--- src/rtl/alu_seq.sv ---
`default_nettype none
// ============================================================================
// Module   : alu_seq
// Brief    : Registered ALU with valid/ready handshakes, ADC and shift-add MUL.
// Revision : 1.0 - initial release
// ============================================================================
module alu_seq #(
    parameter int WIDTH = 8
) (
    input  logic             clk,
    input  logic             rst,
    input  logic             in_valid,
    output logic             in_ready,
    input  logic [WIDTH-1:0] A,
    input  logic [WIDTH-1:0] B,
    input  logic [3:0]       S,
    output logic             out_valid,
    input  logic             out_ready,
    output logic [WIDTH-1:0] y,
    output logic             cout,
    output logic             zero,
    output logic             neg,
    output logic             ovf
);

    localparam int              c_cnt_w    = (WIDTH > 2) ? $clog2(WIDTH) : 1;
    localparam logic [c_cnt_w-1:0] c_cnt_last = c_cnt_w'(WIDTH - 1);

    localparam logic [3:0] c_op_add = 4'b0000;
    localparam logic [3:0] c_op_sub = 4'b0001;
    localparam logic [3:0] c_op_neg = 4'b0010;
    localparam logic [3:0] c_op_inc = 4'b0011;
    localparam logic [3:0] c_op_dec = 4'b0100;
    localparam logic [3:0] c_op_and = 4'b0101;
    localparam logic [3:0] c_op_or  = 4'b0110;
    localparam logic [3:0] c_op_xor = 4'b0111;
    localparam logic [3:0] c_op_not = 4'b1000;
    localparam logic [3:0] c_op_shl = 4'b1001;
    localparam logic [3:0] c_op_shr = 4'b1010;
    localparam logic [3:0] c_op_sar = 4'b1011;
    localparam logic [3:0] c_op_rol = 4'b1100;
    localparam logic [3:0] c_op_ror = 4'b1101;
    localparam logic [3:0] c_op_adc = 4'b1110;
    localparam logic [3:0] c_op_mul = 4'b1111;

    typedef enum logic [1:0] {
        ST_IDLE = 2'd0,
        ST_MUL  = 2'd1,
        ST_WAIT = 2'd2
    } state_t;

    state_t r_state;
    state_t w_state_next;

    logic                 r_out_valid;
    logic [WIDTH-1:0]     r_y;
    logic                 r_cout;
    logic                 r_zero;
    logic                 r_neg;
    logic                 r_ovf;
    logic                 r_carry_flag;

    logic [2*WIDTH-1:0]   r_mcand;
    logic [2*WIDTH-1:0]   r_acc;
    logic [WIDTH-1:0]     r_mplier;
    logic [c_cnt_w-1:0]   r_cnt;

    logic                 w_free;
    logic                 w_accept;
    logic                 w_mul_start;
    logic                 w_mul_last;
    logic                 w_load_alu;
    logic                 w_load_mul;
    logic [2*WIDTH-1:0]   w_acc_next;
    logic [2*WIDTH-1:0]   w_mul_prod;

    logic [WIDTH-1:0]     w_add_a;
    logic [WIDTH-1:0]     w_add_b;
    logic                 w_add_cin;
    logic [WIDTH:0]       w_sum;
    logic                 w_add_ovf;

    logic [WIDTH-1:0]     w_res;
    logic                 w_res_cout;
    logic                 w_res_ovf;

    logic [WIDTH-1:0]     w_ld_y;
    logic                 w_ld_cout;
    logic                 w_ld_ovf;

    assign w_free      = !r_out_valid || out_ready;
    assign in_ready    = (r_state == ST_IDLE) && w_free;
    assign w_accept    = in_valid && in_ready;
    assign w_mul_start = w_accept && (S == c_op_mul);
    assign w_load_alu  = w_accept && (S != c_op_mul);
    assign w_mul_last  = (r_state == ST_MUL) && (r_cnt == c_cnt_last);
    assign w_load_mul  = (w_mul_last || (r_state == ST_WAIT)) && w_free;

    assign w_acc_next  = r_acc + (r_mplier[0] ? r_mcand : '0);
    // In WAIT the finished product already sits in the accumulator.
    assign w_mul_prod  = (r_state == ST_WAIT) ? r_acc : w_acc_next;

    // One shared adder serves every arithmetic opcode by steering its operands.
    always_comb begin
        w_add_a   = A;
        w_add_b   = B;
        w_add_cin = 1'b0;
        case (S)
            c_op_sub: begin
                w_add_b   = ~B;
                w_add_cin = 1'b1;
            end
            c_op_neg: begin
                w_add_a   = '0;
                w_add_b   = ~B;
                w_add_cin = 1'b1;
            end
            c_op_inc: begin
                w_add_b   = '0;
                w_add_cin = 1'b1;
            end
            c_op_dec: w_add_b   = '1;
            c_op_adc: w_add_cin = r_carry_flag;
            default:  ;
        endcase
    end

    assign w_sum     = {1'b0, w_add_a} + {1'b0, w_add_b} + {{WIDTH{1'b0}}, w_add_cin};
    assign w_add_ovf = (w_add_a[WIDTH-1] == w_add_b[WIDTH-1]) &&
                       (w_sum[WIDTH-1] != w_add_a[WIDTH-1]);

    always_comb begin
        w_res      = '0;
        w_res_cout = 1'b0;
        w_res_ovf  = 1'b0;
        case (S)
            c_op_add, c_op_sub, c_op_neg, c_op_inc, c_op_dec, c_op_adc: begin
                w_res      = w_sum[WIDTH-1:0];
                w_res_cout = w_sum[WIDTH];
                w_res_ovf  = w_add_ovf;
            end
            c_op_and: w_res = A & B;
            c_op_or:  w_res = A | B;
            c_op_xor: w_res = A ^ B;
            c_op_not: w_res = ~A;
            c_op_shl: begin
                w_res      = {A[WIDTH-2:0], 1'b0};
                w_res_cout = A[WIDTH-1];
            end
            c_op_shr: begin
                w_res      = {1'b0, A[WIDTH-1:1]};
                w_res_cout = A[0];
            end
            c_op_sar: begin
                w_res      = {A[WIDTH-1], A[WIDTH-1:1]};
                w_res_cout = A[0];
            end
            c_op_rol: begin
                w_res      = {A[WIDTH-2:0], A[WIDTH-1]};
                w_res_cout = A[WIDTH-1];
            end
            c_op_ror: begin
                w_res      = {A[0], A[WIDTH-1:1]};
                w_res_cout = A[0];
            end
            default:  ;
        endcase
    end

    always_comb begin
        w_ld_y    = w_res;
        w_ld_cout = w_res_cout;
        w_ld_ovf  = w_res_ovf;
        if (w_load_mul) begin
            w_ld_y    = w_mul_prod[WIDTH-1:0];
            w_ld_cout = |w_mul_prod[2*WIDTH-1:WIDTH];
            w_ld_ovf  = 1'b0;
        end
    end

    always_comb begin
        w_state_next = r_state;
        case (r_state)
            ST_IDLE: if (w_mul_start) w_state_next = ST_MUL;
            ST_MUL:  if (w_mul_last)  w_state_next = w_free ? ST_IDLE : ST_WAIT;
            ST_WAIT: if (w_free)      w_state_next = ST_IDLE;
            default:                  w_state_next = ST_IDLE;
        endcase
    end

    always_ff @(posedge clk) begin
        if (rst) begin
            r_state <= ST_IDLE;
        end else begin
            r_state <= w_state_next;
        end
    end

    always_ff @(posedge clk) begin
        if (rst) begin
            r_mcand  <= '0;
            r_acc    <= '0;
            r_mplier <= '0;
            r_cnt    <= '0;
        end else if (w_mul_start) begin
            r_mcand  <= {{WIDTH{1'b0}}, A};
            r_acc    <= '0;
            r_mplier <= B;
            r_cnt    <= '0;
        end else if (r_state == ST_MUL) begin
            r_acc    <= w_acc_next;
            r_mcand  <= r_mcand << 1;
            r_mplier <= r_mplier >> 1;
            r_cnt    <= r_cnt + c_cnt_w'(1);
        end
    end

    always_ff @(posedge clk) begin
        if (rst) begin
            r_out_valid  <= 1'b0;
            r_y          <= '0;
            r_cout       <= 1'b0;
            r_zero       <= 1'b0;
            r_neg        <= 1'b0;
            r_ovf        <= 1'b0;
            r_carry_flag <= 1'b0;
        end else if (w_load_alu || w_load_mul) begin
            r_out_valid  <= 1'b1;
            r_y          <= w_ld_y;
            r_cout       <= w_ld_cout;
            r_zero       <= (w_ld_y == '0);
            r_neg        <= w_ld_y[WIDTH-1];
            r_ovf        <= w_ld_ovf;
            r_carry_flag <= w_ld_cout;
        end else if (out_ready) begin
            r_out_valid  <= 1'b0;
        end
    end

    assign out_valid = r_out_valid;
    assign y         = r_y;
    assign cout      = r_cout;
    assign zero      = r_zero;
    assign neg       = r_neg;
    assign ovf       = r_ovf;

endmodule
`default_nettype wire
--- config.mk ---
export PLATFORM = ihp-sg13g2
export DESIGN_NAME = alu_seq
export DESIGN_NICKNAME = d
export VERILOG_FILES = /design/src/rtl/alu_seq.sv
export SDC_FILE = /design/constraint.sdc
export NUM_CORES = 1
export LEC_CHECK = 0
export CAP_MARGIN = 40
export CORE_MARGIN = 17
export CORE_UTILIZATION = 65
export DETAILED_ROUTE_END_ITERATION = 8
export DONT_BUFFER_PORTS = 1
export PLACE_DENSITY_LB_ADDON = 0.3
export SYNTH_ARGS = -nofsm -noshare
export SYNTH_HDL_FRONTEND = slang
export SYNTH_SLANG_ARGS = --single-unit
--- constraint.sdc ---
create_clock -name clk -period 2.9 [get_ports clk]
set_input_delay 0.58 -clock clk [delete_from_list [all_inputs] [get_ports clk]]
set_output_delay 0.58 -clock clk [all_outputs]
set_load 0.01 [all_outputs]
--- ihp-sg13g2_excerpts/config.mk ---
# From ihp-sg13g2/config.mk (excerpt)
# The design's config.mk overrides what is set with ?=.
export DONT_USE_CELLS += \
sg13g2_lgcp_1 \
sg13g2_sighold \
sg13g2_slgcp_1 \
sg13g2_dfrbp_2
export IO_PLACER_V ?= Metal2
export IO_PLACER_H ?= Metal3
export MIN_ROUTING_LAYER    ?= Metal2
export MAX_ROUTING_LAYER    ?= Metal5
--- ihp-sg13g2_excerpts/tech.lef ---
# From ihp-sg13g2/lef/sg13g2_tech.lef (excerpt)
LAYER Metal2
  TYPE ROUTING ;
  DIRECTION VERTICAL ;
  PITCH 0.48 ;
  WIDTH 0.20 ;
END Metal2
LAYER Metal3
  TYPE ROUTING ;
  DIRECTION HORIZONTAL ;
  PITCH 0.42 ;
  WIDTH 0.20 ;
END Metal3
LAYER Metal4
  TYPE ROUTING ;
  DIRECTION VERTICAL ;
  PITCH 0.48 ;
  WIDTH 0.20 ;
END Metal4
LAYER Metal5
  TYPE ROUTING ;
  DIRECTION HORIZONTAL ;
  PITCH 0.42 ;
  WIDTH 0.20 ;
END Metal5
# From ihp-sg13g2/lef/sg13g2_stdcell.lef (excerpt)
SITE CoreSite
  CLASS CORE ;
  SIZE 0.48 BY 3.78 ;
END CoreSite
--- ihp-sg13g2_excerpts/setRC.tcl ---
# From ihp-sg13g2/setRC.tcl (excerpt)
# kohm/um and pF/um, for estimates until the routed wires are extracted.
set_layer_rc -layer Metal2 -resistance 2.53519E-03 -capacitance 1.69121E-04
set_layer_rc -layer Metal3 -resistance 1.54329E-03 -capacitance 1.82832E-04
set_layer_rc -layer Metal4 -resistance 6.31424E-04 -capacitance 1.66454E-04
set_layer_rc -layer Metal5 -resistance 6.84051E-04 -capacitance 8.57431E-05
set_wire_rc -signal -resistance 2.07259E-03 -capacitance 1.73072E-04
set_wire_rc -clock -resistance 2.48603E-03 -capacitance 1.44812E-04
--- ihp-sg13g2_excerpts/cells.lib ---
/* An excerpt, not the whole library; the values are those that the flow read. It holds, for a
   selection of cell families, the type with the most total area after synthesis of run 1. It also
   covers part of the worst setup path after synthesis of run 1. Some of that path's arcs have their
   delay table, with only the index points near the path's slews and loads. Of an arc's conditions,
   only those that set its delay on the path are kept. Everything else is left out. */
/* ihp-sg13g2/lib/sg13g2_stdcell_typ_1p20V_25C.lib */
library (sg13g2_stdcell_typ_1p20V_25C) {
  delay_model : table_lookup;
  capacitive_load_unit (1,pf);
  leakage_power_unit : "1pW";
  time_unit : "1ns";
  voltage_unit : "1V";
  input_threshold_pct_fall : 50;
  input_threshold_pct_rise : 50;
  nom_temperature : 25;
  nom_voltage : 1.2;
  output_threshold_pct_fall : 50;
  output_threshold_pct_rise : 50;
  slew_lower_threshold_pct_fall : 20;
  slew_lower_threshold_pct_rise : 20;
  slew_upper_threshold_pct_fall : 80;
  slew_upper_threshold_pct_rise : 80;
  operating_conditions (sg13g2_stdcell_typ_1p20V_25C) {
    process : 1;
    temperature : 25;
    voltage : 1.2;
  }
  lu_table_template (TIMING_DELAY_7x7ds1) {
    variable_1 : input_net_transition;
    variable_2 : total_output_net_capacitance;
  }
  cell (sg13g2_a21o_1) {
    area : 12.7008;
    pin (X) {
      direction : "output";
      function : "((A1*A2)+B1)";
      max_capacitance : 0.3;
      timing () {
        related_pin : "A2";
        timing_sense : positive_unate;
        timing_type : combinational;
        when : "!B1";
        cell_rise (TIMING_DELAY_7x7ds1) {
          index_1 ("0.174, 0.3294");
          index_2 ("0.001, 0.0234, 0.039");
          values ( \
            "0.142171, 0.214277, 0.258252", \
            "0.17877, 0.252846, 0.296815" \
          );
        }
      }
    }
    pin (A1) {
      direction : "input";
      capacitance : 0.00271758;
    }
    pin (A2) {
      direction : "input";
      capacitance : 0.00280734;
    }
    pin (B1) {
      direction : "input";
      capacitance : 0.00263163;
    }
  }
  cell (sg13g2_a21oi_1) {
    area : 9.072;
    cell_leakage_power : 114.477;
    pin (Y) {
      direction : "output";
      function : "!((A1*A2)+B1)";
      max_capacitance : 0.3;
    }
    pin (A1) {
      direction : "input";
      capacitance : 0.00301392;
    }
    pin (A2) {
      direction : "input";
      capacitance : 0.00304949;
    }
    pin (B1) {
      direction : "input";
      capacitance : 0.00287829;
    }
  }
  cell (sg13g2_dfrbpq_1) {
    area : 48.9888;
    cell_leakage_power : 510.516;
    pin (Q) {
      direction : "output";
      function : "IQ";
      max_capacitance : 0.3;
    }
    pin (CLK) {
      direction : "input";
      capacitance : 0.00276968;
    }
    pin (D) {
      direction : "input";
      capacitance : 0.00141962;
    }
    pin (RESET_B) {
      direction : "input";
      capacitance : 0.00508666;
    }
    ff (IQ,IQN) {
      clear : "RESET_B'";
      clocked_on : "CLK";
      next_state : "D";
    }
  }
  cell (sg13g2_inv_1) {
    area : 5.4432;
    pin (Y) {
      direction : "output";
      function : "!(A)";
      max_capacitance : 0.3;
      timing () {
        related_pin : "A";
        timing_sense : negative_unate;
        timing_type : combinational;
        cell_fall (TIMING_DELAY_7x7ds1) {
          index_1 ("0.0186, 0.0966, 0.174");
          index_2 ("0.001, 0.0234");
          values ( \
            "0.0198838, 0.0721482", \
            "0.0396842, 0.11785", \
            "0.0504068, 0.151895" \
          );
        }
      }
    }
    pin (A) {
      direction : "input";
      capacitance : 0.00286745;
    }
  }
  cell (sg13g2_nand2_1) {
    area : 7.2576;
    cell_leakage_power : 81.2456;
    pin (Y) {
      direction : "output";
      function : "!(A*B)";
      max_capacitance : 0.3;
    }
    pin (A) {
      direction : "input";
      capacitance : 0.00288593;
    }
    pin (B) {
      direction : "input";
      capacitance : 0.00297812;
    }
  }
  cell (sg13g2_nand4_1) {
    area : 10.8864;
    pin (Y) {
      direction : "output";
      function : "!(A*B*C*D)";
      max_capacitance : 0.3;
      timing () {
        related_pin : "A";
        timing_sense : negative_unate;
        timing_type : combinational;
        cell_fall (TIMING_DELAY_7x7ds1) {
          index_1 ("0.0186, 0.0966");
          index_2 ("0.001, 0.0234");
          values ( \
            "0.0571422, 0.23621", \
            "0.0832838, 0.269501" \
          );
        }
      }
    }
    pin (A) {
      direction : "input";
      capacitance : 0.00287103;
    }
    pin (B) {
      direction : "input";
      capacitance : 0.00301034;
    }
    pin (C) {
      direction : "input";
      capacitance : 0.00302907;
    }
    pin (D) {
      direction : "input";
      capacitance : 0.00299934;
    }
  }
  cell (sg13g2_nor4_1) {
    area : 10.8864;
    pin (Y) {
      direction : "output";
      function : "!(A+B+C+D)";
      max_capacitance : 0.3;
      timing () {
        related_pin : "A";
        timing_sense : negative_unate;
        timing_type : combinational;
        cell_rise (TIMING_DELAY_7x7ds1) {
          index_1 ("0.0186, 0.0966");
          index_2 ("0.001, 0.0234");
          values ( \
            "0.11587, 0.382602", \
            "0.141161, 0.408673" \
          );
        }
      }
    }
    pin (A) {
      direction : "input";
      capacitance : 0.00298675;
    }
    pin (B) {
      direction : "input";
      capacitance : 0.003003;
    }
    pin (C) {
      direction : "input";
      capacitance : 0.00297233;
    }
    pin (D) {
      direction : "input";
      capacitance : 0.00283259;
    }
  }
  cell (sg13g2_o21ai_1) {
    area : 9.072;
    cell_leakage_power : 126.64;
    pin (Y) {
      direction : "output";
      function : "!((A1+A2)*B1)";
      max_capacitance : 0.3;
      timing () {
        related_pin : "B1";
        timing_sense : negative_unate;
        timing_type : combinational;
        when : "(!A1 * A2)";
        cell_fall (TIMING_DELAY_7x7ds1) {
          index_1 ("0.0186, 0.0966");
          index_2 ("0.001, 0.0234");
          values ( \
            "0.0305325, 0.125421", \
            "0.0513187, 0.164905" \
          );
        }
      }
    }
    pin (A1) {
      direction : "input";
      capacitance : 0.00337155;
    }
    pin (A2) {
      direction : "input";
      capacitance : 0.0033406;
    }
    pin (B1) {
      direction : "input";
      capacitance : 0.00320963;
    }
  }
}
# The excerpt's cells in the synthesized netlist of run 1
[synth_cell_usage] lib_cell="dfrbpq_1" n=57 area_um2=2792.4
[synth_cell_usage] lib_cell="a21oi_1" n=84 area_um2=762.0
[synth_cell_usage] lib_cell="o21ai_1" n=84 area_um2=762.0
[synth_cell_usage] lib_cell="nand2_1" n=102 area_um2=740.3
[synth_cell_usage] lib_cell="nand4_1" n=16 area_um2=174.2
[synth_cell_usage] lib_cell="a21o_1" n=13 area_um2=165.1
[synth_cell_usage] lib_cell="inv_1" n=27 area_um2=147.0
[synth_cell_usage] lib_cell="nor4_1" n=8 area_um2=87.1
[synth_cell_usage] lib_cell="other types (28)" n=473 area_um2=4827.0
[synth_cell_usage] lib_cell="total" n=864 area_um2=10457.1

# Cell delays on the worst setup path before layout of run 1
# Ideal clock, no wire load.
[synth_path_start] path_kind="input-to-reg" port_arrival_ns=0.5800
[synth_arcs] lib_cell="buf_4" arc="A to X" edges="rise to rise" input_transition_ns=0.0000 fanout=8 load_cap_pF=0.0250 cell_delay_ns=0.0805 t_out_ns=0.6605
[synth_arcs] lib_cell="inv_1" arc="A to Y" edges="rise to fall" input_transition_ns=0.0413 fanout=2 load_cap_pF=0.0061 cell_delay_ns=0.0392 t_out_ns=0.6996
[synth_arcs] lib_cell="nor4_1" arc="A to Y" edges="fall to rise" input_transition_ns=0.0292 fanout=3 load_cap_pF=0.0089 cell_delay_ns=0.2134 t_out_ns=0.9130
[synth_arcs] lib_cell="a21o_1" arc="A2 to X" edges="rise to rise" input_transition_ns=0.2096 fanout=1 load_cap_pF=0.0033 cell_delay_ns=0.1580 t_out_ns=1.0710
[synth_arcs] lib_cell="o21ai_1" arc="B1 to Y" edges="rise to fall" input_transition_ns=0.0331 fanout=1 load_cap_pF=0.0026 cell_delay_ns=0.0413 t_out_ns=1.1123
[synth_arcs] lib_cell="buf_2" arc="A to X" edges="fall to fall" input_transition_ns=0.0436 fanout=5 load_cap_pF=0.0149 cell_delay_ns=0.0915 t_out_ns=1.2038
[synth_arcs] lib_cell="o21ai_1" arc="A1 to Y" edges="fall to rise" input_transition_ns=0.0366 fanout=3 load_cap_pF=0.0087 cell_delay_ns=0.1278 t_out_ns=1.3316
[synth_arcs] lib_cell="a21o_1" arc="A1 to X" edges="rise to rise" input_transition_ns=0.1237 fanout=1 load_cap_pF=0.0039 cell_delay_ns=0.1346 t_out_ns=1.4662
[synth_arcs] lib_cell="buf_4" arc="A to X" edges="rise to rise" input_transition_ns=0.0341 fanout=5 load_cap_pF=0.0144 cell_delay_ns=0.0901 t_out_ns=1.5563
[synth_arcs] lib_cell="nand4_1" arc="A to Y" edges="rise to fall" input_transition_ns=0.0325 fanout=1 load_cap_pF=0.0036 cell_delay_ns=0.0823 t_out_ns=1.6386
[synth_arcs] lib_cell="buf_4" arc="A to X" edges="fall to fall" input_transition_ns=0.0970 fanout=5 load_cap_pF=0.0172 cell_delay_ns=0.1114 t_out_ns=1.7500
[synth_arcs] lib_cell="mux2_1" arc="S to X" edges="fall to fall" input_transition_ns=0.0307 fanout=1 load_cap_pF=0.0029 cell_delay_ns=0.1186 t_out_ns=1.8686
[synth_arcs] lib_cell="a22oi_1" arc="B1 to Y" edges="fall to rise" input_transition_ns=0.0365 fanout=1 load_cap_pF=0.0052 cell_delay_ns=0.0892 t_out_ns=1.9578
[synth_arcs] lib_cell="xor2_1" arc="B to X" edges="rise to rise" input_transition_ns=0.0868 fanout=2 load_cap_pF=0.0060 cell_delay_ns=0.1310 t_out_ns=2.0888
[synth_arcs] lib_cell="nand2_1" arc="B to Y" edges="rise to fall" input_transition_ns=0.0816 fanout=1 load_cap_pF=0.0029 cell_delay_ns=0.0638 t_out_ns=2.1526
[synth_arcs] lib_cell="a221oi_1" arc="B1 to Y" edges="fall to rise" input_transition_ns=0.0496 fanout=1 load_cap_pF=0.0014 cell_delay_ns=0.1097 t_out_ns=2.2624
[synth_capture] t_arrival_ns=2.2624 t_required_ns=2.7619 slack_ns=0.4995

==> reports/results.ini, run 1 <==
[status]
status=complete, but fails checks
violations=fanout limit

[worst_setup_path]
cp-end-kind=register
critPathBufInv=3
startpoint_type=register
worstSetupPathType=reg2reg
worstPathMaxFanout=7
cpLargestDelayFamily=compound AO/OA/AOI/OAI gates
worstPathCellList=buf_1 -> inv_1 -> nor2_1 -> a21oi_1 -> a221oi_1 -> or3_1 -> a221oi_1 -> buf_2 -> a21o_1 -> o21ai_1 -> a22oi_1 -> nand4_1 -> nor4_1 -> o21ai_1
max_stage_delay_ns=0.44
required_ns=3.10
crit_arrival_ns=2.80
cp_slowest_cell=a221oi_1

[timing]
drv_slew=0
slew_headroom=0.781
fin_crit_ns=2.60
fmax_mhz=385
period_share=0.895
worst_pin_slew_ns=0.550
hold_viol_final=0
setup_viol=0
drv_fanout=1
fin_setup_tns_ns=0
skew_ns=0.00397
rsz0062_at_grt=no

[clocking]
cts_root_buffer=buf_4
ctsHoldBuffers=0
clk-insertion-delay-late_ns=0.33
htree_levels=4
cts-resized-gates=0
cts-buffers-inserted=17
clkTransAtPathRegs_ns=0.03
cts_tree=built
cts_setup_buffers=0
cts_buffer_depth=2
cts.sinks=57

[pwr]
p_per_area_nw_per_um2=187
power_leakage_nw=356
ir_drop_uv=3460
power.total_mw=1.99

[synth]
yosysTopAreaCell=dfrbpq_1
syn_avg_cell_area_sq_um=12.1
syn_area_sq_um=10500
yosysSeqAreaShare=0.267
syn_inst=864
synth_cell_type_count=36
yosys_warnings=1
ys_top_cells_by_area=dfrbpq_1 (27%), a21oi_1 (7.3%), o21ai_1 (7.3%)
synth_top_cell_area_share=0.267
ys_ff_latch=57

[floorplanning]
row_count=33
dieArea_sq_um=25900
start_util=0.664
ios=38
die_x_um=161
core_area_sq_um=15700
die_y_um=161
nWellTaps=0

[finish]
regArea_sq_um=2790
layout_commonest_cell=nand2_1
fill_cells=855
fin_nets=904
layout_common_cells=nand2_1 (102), nor2_1 (93), a21oi_1 (84), o21ai_1 (84)
syn2layout_area_growth_pct=1.79
multi_input_area_sq_um=6500
antennaDiodeCount=0
drive_gt1_frac=0.0350

[global_route]
grt_max_degree=34
grt_pass1_wl_um=34900
overflow=0
grtUsageTotal=0.114
antenna_found_initial=0
grt_pass1_vias=5470

[run]
drv_cap=0

[detailed_routing]
drtIter0Drc=622
viasPerCell=6.93
totalWireLength_um=21700
ant_nets=0
routedWlPerCell_um=24.5
drtPass1Iterations=5
route.detailed.drc=0
vias=6129

[placed_design]
place_congestion=0.520
port_buffers=0
dpl.hpwl_um=16800

[hold_path]
holdCritPathClass=reg2reg

-- where the power goes --
part	switching, mW	internal, mW
Combinational	0.140	0.0873
Clock	0.245	0.422
Sequential	0.0127	1.08
Total	0.398	1.59
-- routing by layer --
metal,share of wire,vias to the layer above,global-route usage,routed length [um]
Metal1,-,2992,-,-
Metal2,0.52,2792,0.317,11200
Metal3,0.40,341,0.154,8630
Metal4,0.086,4,0.00684,1860
Metal5,0.00060,-,0,13
-- final timing paths --
kind,startpoint,end,slack [ns],cells after the start
worst min register to register,r_mplier[3],r_mplier[3],0.30,2
worst min-delay path,r_mplier[3],r_mplier[3],0.30,2
worst max-delay path,r_mplier[0],r_carry_flag,0.30,14
worst max register to register,r_mplier[0],r_carry_flag,0.30,14
-- metrics by stage --
step / hold slack, ns / instances / instance area (sq um) / worst slack, ns / utilization
after floorplan: 0.275 / 920 / 10900 / 0.500 / -
final: 0.297 / 885 / 10600 / 0.303 / 0.676
after global routing: 0.283 / 885 / 10600 / 0.0163 / 0.676
after CTS: 0.292 / 885 / 10600 / 0.246 / 0.676
after detailed placement: 0.289 / 861 / 10200 / 0.175 / 0.649
after global placement: 0.284 / 861 / 10200 / 0.291 / 0.649
-- sequential cells by signal (all words and copies together) (netlist names) --
register	flops
ovf	1
r_carry_flag	1
r_acc	16
r_mcand	16
r_cnt	3
r_state	2
y	8
zero	1
r_mplier	8
out_valid	1
-- worst min-delay path: cells and delay by family, from the launching register on --
family | cells | cell delay (ns)
flip-flops | 1 | 0.18
AO/OA/AOI/OAI | 1 | 0.05
AND/OR/NAND/NOR | 1 | 0.04
-- layout make-up --
class                           count  area share
Inverter                           30      0.0159
Sequential cell                    57       0.262
Clock inverter                      7     0.00358
Clock buffer                       17      0.0368
Timing Repair Buffer               46      0.0315
Multi-Input combinational cell    671       0.611
Tie cell                           57      0.0389
-- synth_stat cells --
master / instances
inv_2: 3
and3_1: 9
nor2_2: 4
xor2_1: 26
nand4_1: 16
tiehi: 1
and4_1: 2
a22oi_1: 29
buf_4: 11
nor2_1: 93
nand2b_1: 16
a221oi_1: 26
nand3_1: 45
buf_2: 4
and2_1: 18
o21ai_1: 84
a21o_1: 13
xnor2_1: 27
buf_16: 1
nor2b_2: 1
a21oi_1: 84
and4_2: 2
or3_1: 5
inv_1: 27
or2_1: 6
mux2_1: 4
or2_2: 1
nor3_1: 20
buf_8: 6
dfrbpq_1: 57
nand2_1: 102
nor4_1: 8
nand3b_1: 14
buf_1: 83
nor2b_1: 14
mux2_2: 2
-- cell families (layout without fill, tap and decap cells) --
group                     Yosys count  after routing  share of synthesized area
AOI/OAI and AO/OA                 236            236                      0.228
xor gates and xnor gates           53             53                     0.0736
buffers and inverters             135            100                      0.110
DFF                                57             57                      0.267
muxes                               6              6                     0.0108
other                               1             57                   0.000694
and+or+nand+nor                   376            376                      0.310
Note: power is estimated with default switching activity, not from simulation.
==> inputs of run 2 (changes only) <==
Settings changed: CORE_UTILIZATION 65 to 59.
Clock period 2.9 ns to 2.35 ns, I/O delays scaled along.
==> run 2 against run 1 <==
Compared with the run above:
- critical path depth is the same
- clock power grew 25%
- critical endpoint unchanged
- combinational power grew 31%
- non-clock buffer count grew 37
- count of clock-buffer cells in the layout is the same
- wire length grew 2.8%
- the run still ends with fanout limit unresolved
- cell count grew 4.2%
- design area grew 2.8%
- highest routed layer unchanged
- global-route usage shrank 0.67 points
- sequential power grew 23%
==> reports/results.ini, run 2 (synthesis results as in run 1) <==
[status]
status=complete, but fails checks
violations=fanout limit

[clocking]
cts_root_buffer=buf_4
htree_levels=4  ; unchanged
cts-buffers-inserted=17  ; unchanged
cts_buffer_depth=2  ; unchanged
cts.sinks=57  ; unchanged
cts_tree=built
clk-insertion-delay-late_ns=0.33  ; about the same
clkTransAtPathRegs_ns=0.03  ; about the same

[worst_setup_path]
critPathBufInv=3  ; unchanged
startpoint_type=register
crit_arrival_ns=2.41  ; -0.39 ns
cp_slowest_cell=a221oi_1
crit_top_cell=a221oi_1
cpLargestDelayFamily=compound AO/OA/AOI/OAI gates
cp-end-kind=register
max_stage_delay_ns=0.25  ; -0.19 ns
worstSetupPathType=reg2reg
worstPathMaxFanout=5  ; -2
worstPathCellList=a22oi_1 -> o21ai_1 -> nand4_1 -> a221oi_1 -> or3_1 -> a221oi_1 -> buf_2 -> buf_1 -> a21o_1 -> a221oi_1 -> a21o_1 -> nor4_1 -> buf_1 -> o21ai_1
required_ns=2.54  ; -0.56 ns

[placed_design]
dpl.hpwl_um=17200  ; +1.9%
port_buffers=0  ; unchanged
place_congestion=0.524  ; +0.63%
pre_cts_slack_ns=-0.153  ; -0.328 ns
postPlaceCellArea_sq_um=10500  ; +2.3%

[detailed_routing]
drtPass1Iterations=4  ; -1
routedWlPerCell_um=24.2  ; -1.4%
totalWireLength_um=22300  ; +2.8%
drtIter0Drc=573  ; -7.9%
viasPerCell=6.75  ; -2.6%
wl_metal2_um=10400  ; -6.6%
dr_wl_metal3_um=10200  ; +18%
ant_nets=0  ; unchanged
route.detailed.drc=0  ; unchanged
vias=6221  ; +1.5%
wl_metal4_um=1510  ; -19%

[timing]
hold_viol_final=0  ; unchanged
worst_pin_slew_ns=0.367  ; -0.183 ns
fin_ws_ns=0.132  ; -0.172 ns
fin_crit_ns=2.22  ; -0.378 ns
fin_setup_tns_ns=0  ; unchanged
drv_slew=0  ; unchanged
skew_ns=0.00650  ; +0.00253 ns
setup_viol=0  ; unchanged
period_share=0.944  ; +0.0486
fmax_mhz=451  ; +17%
drv_fanout=1  ; unchanged
slew_headroom=0.854  ; +0.0729

[floorplanning]
dieArea_sq_um=27900  ; +8.0%
die_y_um=167  ; +3.9%
row_count=34  ; +3.0%
core_area_sq_um=17000  ; +8.1%
ios=38  ; unchanged
die_x_um=167  ; +3.9%
start_util=0.614  ; -0.0499
nWellTaps=0  ; unchanged

[finish]
drive_gt1_frac=0.0466  ; +0.0116
layout_common_cells=nand2_1 (102), nor2_1 (92), o21ai_1 (84)
reg.largest.list=r_acc x16, r_mcand x16
fill_cells=929  ; +8.7%
fin_nets=941  ; +4.1%
multi_input_area_sq_um=6520  ; +0.22%
antennaDiodeCount=0  ; unchanged
layout_commonest_cell=nand2_1
syn2layout_area_growth_pct=4.65
design_area_sq_um=10900  ; +2.8%
regArea_sq_um=2800  ; +0.13%

[run]
drv_cap=0  ; unchanged

[global_route]
grtUsageTotal=0.108  ; -0.00666
grt_max_degree=34  ; unchanged
overflow=0  ; unchanged
antenna_found_initial=0  ; unchanged
grt_pass1_wl_um=35900  ; +2.8%
grt_pass1_vias=5799  ; +6.0%

[pwr]
ir_drop_uv=3590  ; +3.8%
power.total_mw=2.49  ; +25%
power_leakage_nw=420  ; +18%
p_per_area_nw_per_um2=227  ; +21%

[hold_path]
holdCritPathClass=in2reg

==> run 2: cell count changes in the layout (fill, tap and decap cells not counted), sizes merged <==
cell | previous run | this run
buf | 63 | 100
==> run 2: layer usage <==
layer / vias up / global-route usage / share of wire
Metal5: - / 0 / 0.0070
Metal4: 20 / 0.00309 / 0.068
Metal3: 313 / 0.174 / 0.46
Metal2: 2834 / 0.265 / 0.47
Metal1: 3054 / - / -
==> run 2: worst paths after layout <==
kind / slack (ns) / depth (start not counted) / end / startpoint
setup / recovery: 0.13 / 14 / r_carry_flag / r_mcand[1]
hold / removal: 0.20 / 1 / y[2] / rst
setup reg to reg: 0.13 / 14 / r_carry_flag / r_mcand[1]
hold reg to reg: 0.30 / 2 / r_mcand[15] / r_mcand[15]
==> run 2: metrics by stage <==
stage | hold slack (ns) | utilization | std cells
2_1_floorplan | 0.275 | - | 920
3_3_place_gp | 0.284 | 0.614 | 893
3_5_place_dp | 0.290 | 0.614 | 893
4_1_cts | 0.187 | 0.639 | 917
5_1_grt | 0.183 | 0.643 | 922
6_report | 0.196 | 0.643 | 922
==> run 2: timing repair <==
action,4_1_cts,5_1_grt
setup endpoints to repair,0,2
gates resized for setup,0,8
setup buffers,0,5
endpoints found under the hold margin,0,0
hold buffers,0,0
==> run 2: area by class of cell <==
class                           count  area share
Multi-Input combinational cell    671       0.596
Clock buffer                       17      0.0358
Clock inverter                      7     0.00348
Timing Repair Buffer               83      0.0562
Sequential cell                    57       0.255
Inverter                           30      0.0156
Tie cell                           57      0.0378
==> run 2: power by group <==
part           switching (mW)  total, mW  internal, mW
logic                   0.179      0.297         0.118
registers              0.0161       1.35          1.34
clock network           0.314      0.835         0.521
==> run 2: worst register-to-register path: cells and delay by family, from the launching register on <==
family / cells / stage delay (ns)
AO/OA/AOI/OAI: 8 / 1.09
AND/OR/NAND/NOR: 3 / 0.42
buffers and inverters: 3 / 0.34
flip-flops: 1 / 0.23
==> inputs of run 3 (changes only) <==
Settings changed: MAX_ROUTING_LAYER from default to Metal4.
==> run 3 against run 2 <==
Compared with the run above:
- the run still ends with fanout limit unresolved
- global-route usage rose by 4.3 points
- worst hold slack got worse by 0.00080 ns
- non-clock buffer count did not move
- critical endpoint unchanged
- largest cell class unchanged
==> reports/results.ini, run 3 (synthesis results as in run 1) <==
[status]
status=complete, but fails checks
violations=fanout limit

[floorplanning]
core_area_sq_um=17000  ; unchanged
nWellTaps=0  ; unchanged
row_count=34  ; unchanged
die_x_um=167  ; unchanged
die_y_um=167  ; unchanged
start_util=0.614  ; unchanged
ios=38  ; unchanged
dieArea_sq_um=27900  ; unchanged

[pwr]
p_switching_uw=507  ; -0.35%
p_clk_frac=0.335  ; about the same
switching_share=0.204  ; -0.000567
seqPwrFrac=0.545  ; about the same
internal-power_mw=1.98  ; about the same
p_per_area_nw_per_um2=227  ; about the same
comb_power_share=0.120  ; about the same
ir_drop_uv=3560  ; -0.92%
power_leakage_nw=420  ; about the same

[clocking]
htree_levels=4  ; unchanged
cts_tree=built
cts_buffer_depth=2  ; unchanged
clkTransAtPathRegs_ns=0.03  ; about the same
cts-buffers-inserted=17  ; unchanged
ctsHoldBuffers=0  ; unchanged
cts.sinks=57  ; unchanged
cts_root_buffer=buf_4
clk-insertion-delay-late_ns=0.33  ; about the same

[detailed_routing]
vias=6194  ; -0.43%
totalWireLength_um=22400  ; +0.61%
route.detailed.drc=0  ; unchanged
routedWlPerCell_um=24.3  ; +0.61%
drtIter0Drc=714  ; +25%
ant_nets=0  ; unchanged
drtPass1Iterations=4  ; unchanged
viasPerCell=6.72  ; -0.43%

[worst_setup_path]
worstSetupPathType=reg2reg
r2r_start=r_acc[0]
required_ns=2.54  ; about the same
reg2reg_depth=14  ; unchanged
worstPathMaxFanout=5  ; unchanged
crit_arrival_ns=2.44  ; +0.03 ns
startpoint_type=register
cp-end-kind=register
cp-startpoint=r_acc[0]

[timing]
setup_viol=0  ; unchanged
fmax_mhz=445  ; -1.2%
drv_slew=0  ; unchanged
slew_headroom=0.858  ; +0.00469
period_share=0.956  ; +0.0118
skew_ns=0.00426  ; -0.00224 ns
fin_crit_ns=2.25  ; +0.0276 ns
drv_fanout=1  ; unchanged
fin_setup_tns_ns=0  ; unchanged
hold_viol_final=0  ; unchanged
worst_pin_slew_ns=0.356  ; -0.0118 ns

[finish]
reg.largest.list=r_acc x16, r_mcand x16
layout_common_cells=nand2_1 (102), nor2_1 (92), o21ai_1 (84)
drive_gt1_frac=0.0456  ; -0.00108
design_area_sq_um=10900  ; about the same
fill_cells=930  ; +0.11%
antennaDiodeCount=0  ; unchanged
fin_nets=941  ; unchanged
final_cells=922  ; unchanged
syn2layout_area_growth_pct=4.63  ; about the same
layout_commonest_cell=nand2_1

[global_route]
overflow=0  ; unchanged
grt_max_degree=34  ; unchanged
antenna_found_initial=0  ; unchanged
grtUsageTotal=0.150  ; +0.0426
grt_pass1_vias=5822  ; +0.40%
grt_pass1_wl_um=36000  ; +0.40%

[hold_path]
holdPathStages=1  ; unchanged
holdCritPathClass=in2reg
holdCritStartpoint=rst

[placed_design]
dpl.hpwl_um=17200  ; unchanged
place_congestion=0.651  ; +24%
postPlaceCellArea_sq_um=10500  ; unchanged
dp_cells=893  ; unchanged
port_buffers=0  ; unchanged

[run]
drv_cap=0  ; unchanged

-- run 3: what timing repair did --
item | 4_1_cts | 5_1_grt
setup buffers | 0 | 5
hold endpoints to repair | 0 | 0
setup endpoints to repair | 0 | 2
resized for setup | 0 | 7
-- run 3: routing by layer --
metal | wire, um | vias up | GRT usage
Metal1 | - | 3055 | -
Metal2 | 10500 | 2805 | 0.267
Metal3 | 10300 | 334 | 0.172
Metal4 | 1560 | 0 | 0.00406
Metal5 | 0 | - | -
-- run 3: worst paths after layout --
kind              slack [ns]           end
setup / recovery        0.10  r_carry_flag
hold / removal          0.20          y[2]
setup reg to reg        0.10  r_carry_flag
hold reg to reg         0.30   r_mcand[15]
-- run 3: cell type report --
cell class / instances / area (sq um) / area share
Multi-Input combinational cell: 671 / 6520 / 0.596
Sequential cell: 57 / 2790 / 0.255
Timing Repair Buffer: 83 / 615 / 0.0562
Tie cell: 57 / 414 / 0.0378
Clock buffer: 17 / 392 / 0.0358
Inverter: 30 / 171 / 0.0156
Clock inverter: 7 / 38.1 / 0.00348
-- run 3: worst max-delay path, cell delays in order (launching register included) --
cell	delay (ns)
dfrbpq_1	0.23
a22oi_1	0.11
o21ai_1	0.18
nand4_1	0.24
a221oi_1	0.26
or3_1	0.14
a221oi_1	0.08
buf_2	0.13
buf_1	0.13
a21o_1	0.13
a221oi_1	0.13
a21o_1	0.11
nor4_1	0.04
buf_1	0.09
o21ai_1	0.11
-- run 3: through the flow --
| step | hold slack (ns) | total power, mW | util | worst slack, ns |
|---|---|---|---|---|
| 6_report | 0.196 | 2.48 | 0.643 | 0.104 |
| 5_1_grt | 0.178 | 2.58 | 0.643 | -0.0195 |
| 3_5_place_dp | 0.290 | 1.65 | 0.614 | -0.153 |
| 4_1_cts | 0.187 | 2.49 | 0.639 | 0.0952 |
| 2_1_floorplan | 0.275 | 1.64 | - | 0.0595 |
| 3_3_place_gp | 0.284 | 1.64 | 0.614 | 0.0149 |
-- run 3: power groups by stage --
| stage | clock network, mW | logic (mW) | registers, mW |
|---|---|---|---|
| after floorplan | 0 | 0.280 | 1.36 |
| after global placement | 0 | 0.276 | 1.37 |
| after detailed placement | 0 | 0.285 | 1.37 |
| after CTS | 0.852 | 0.286 | 1.35 |
| after global routing | 0.898 | 0.326 | 1.36 |
| final | 0.833 | 0.297 | 1.35 |
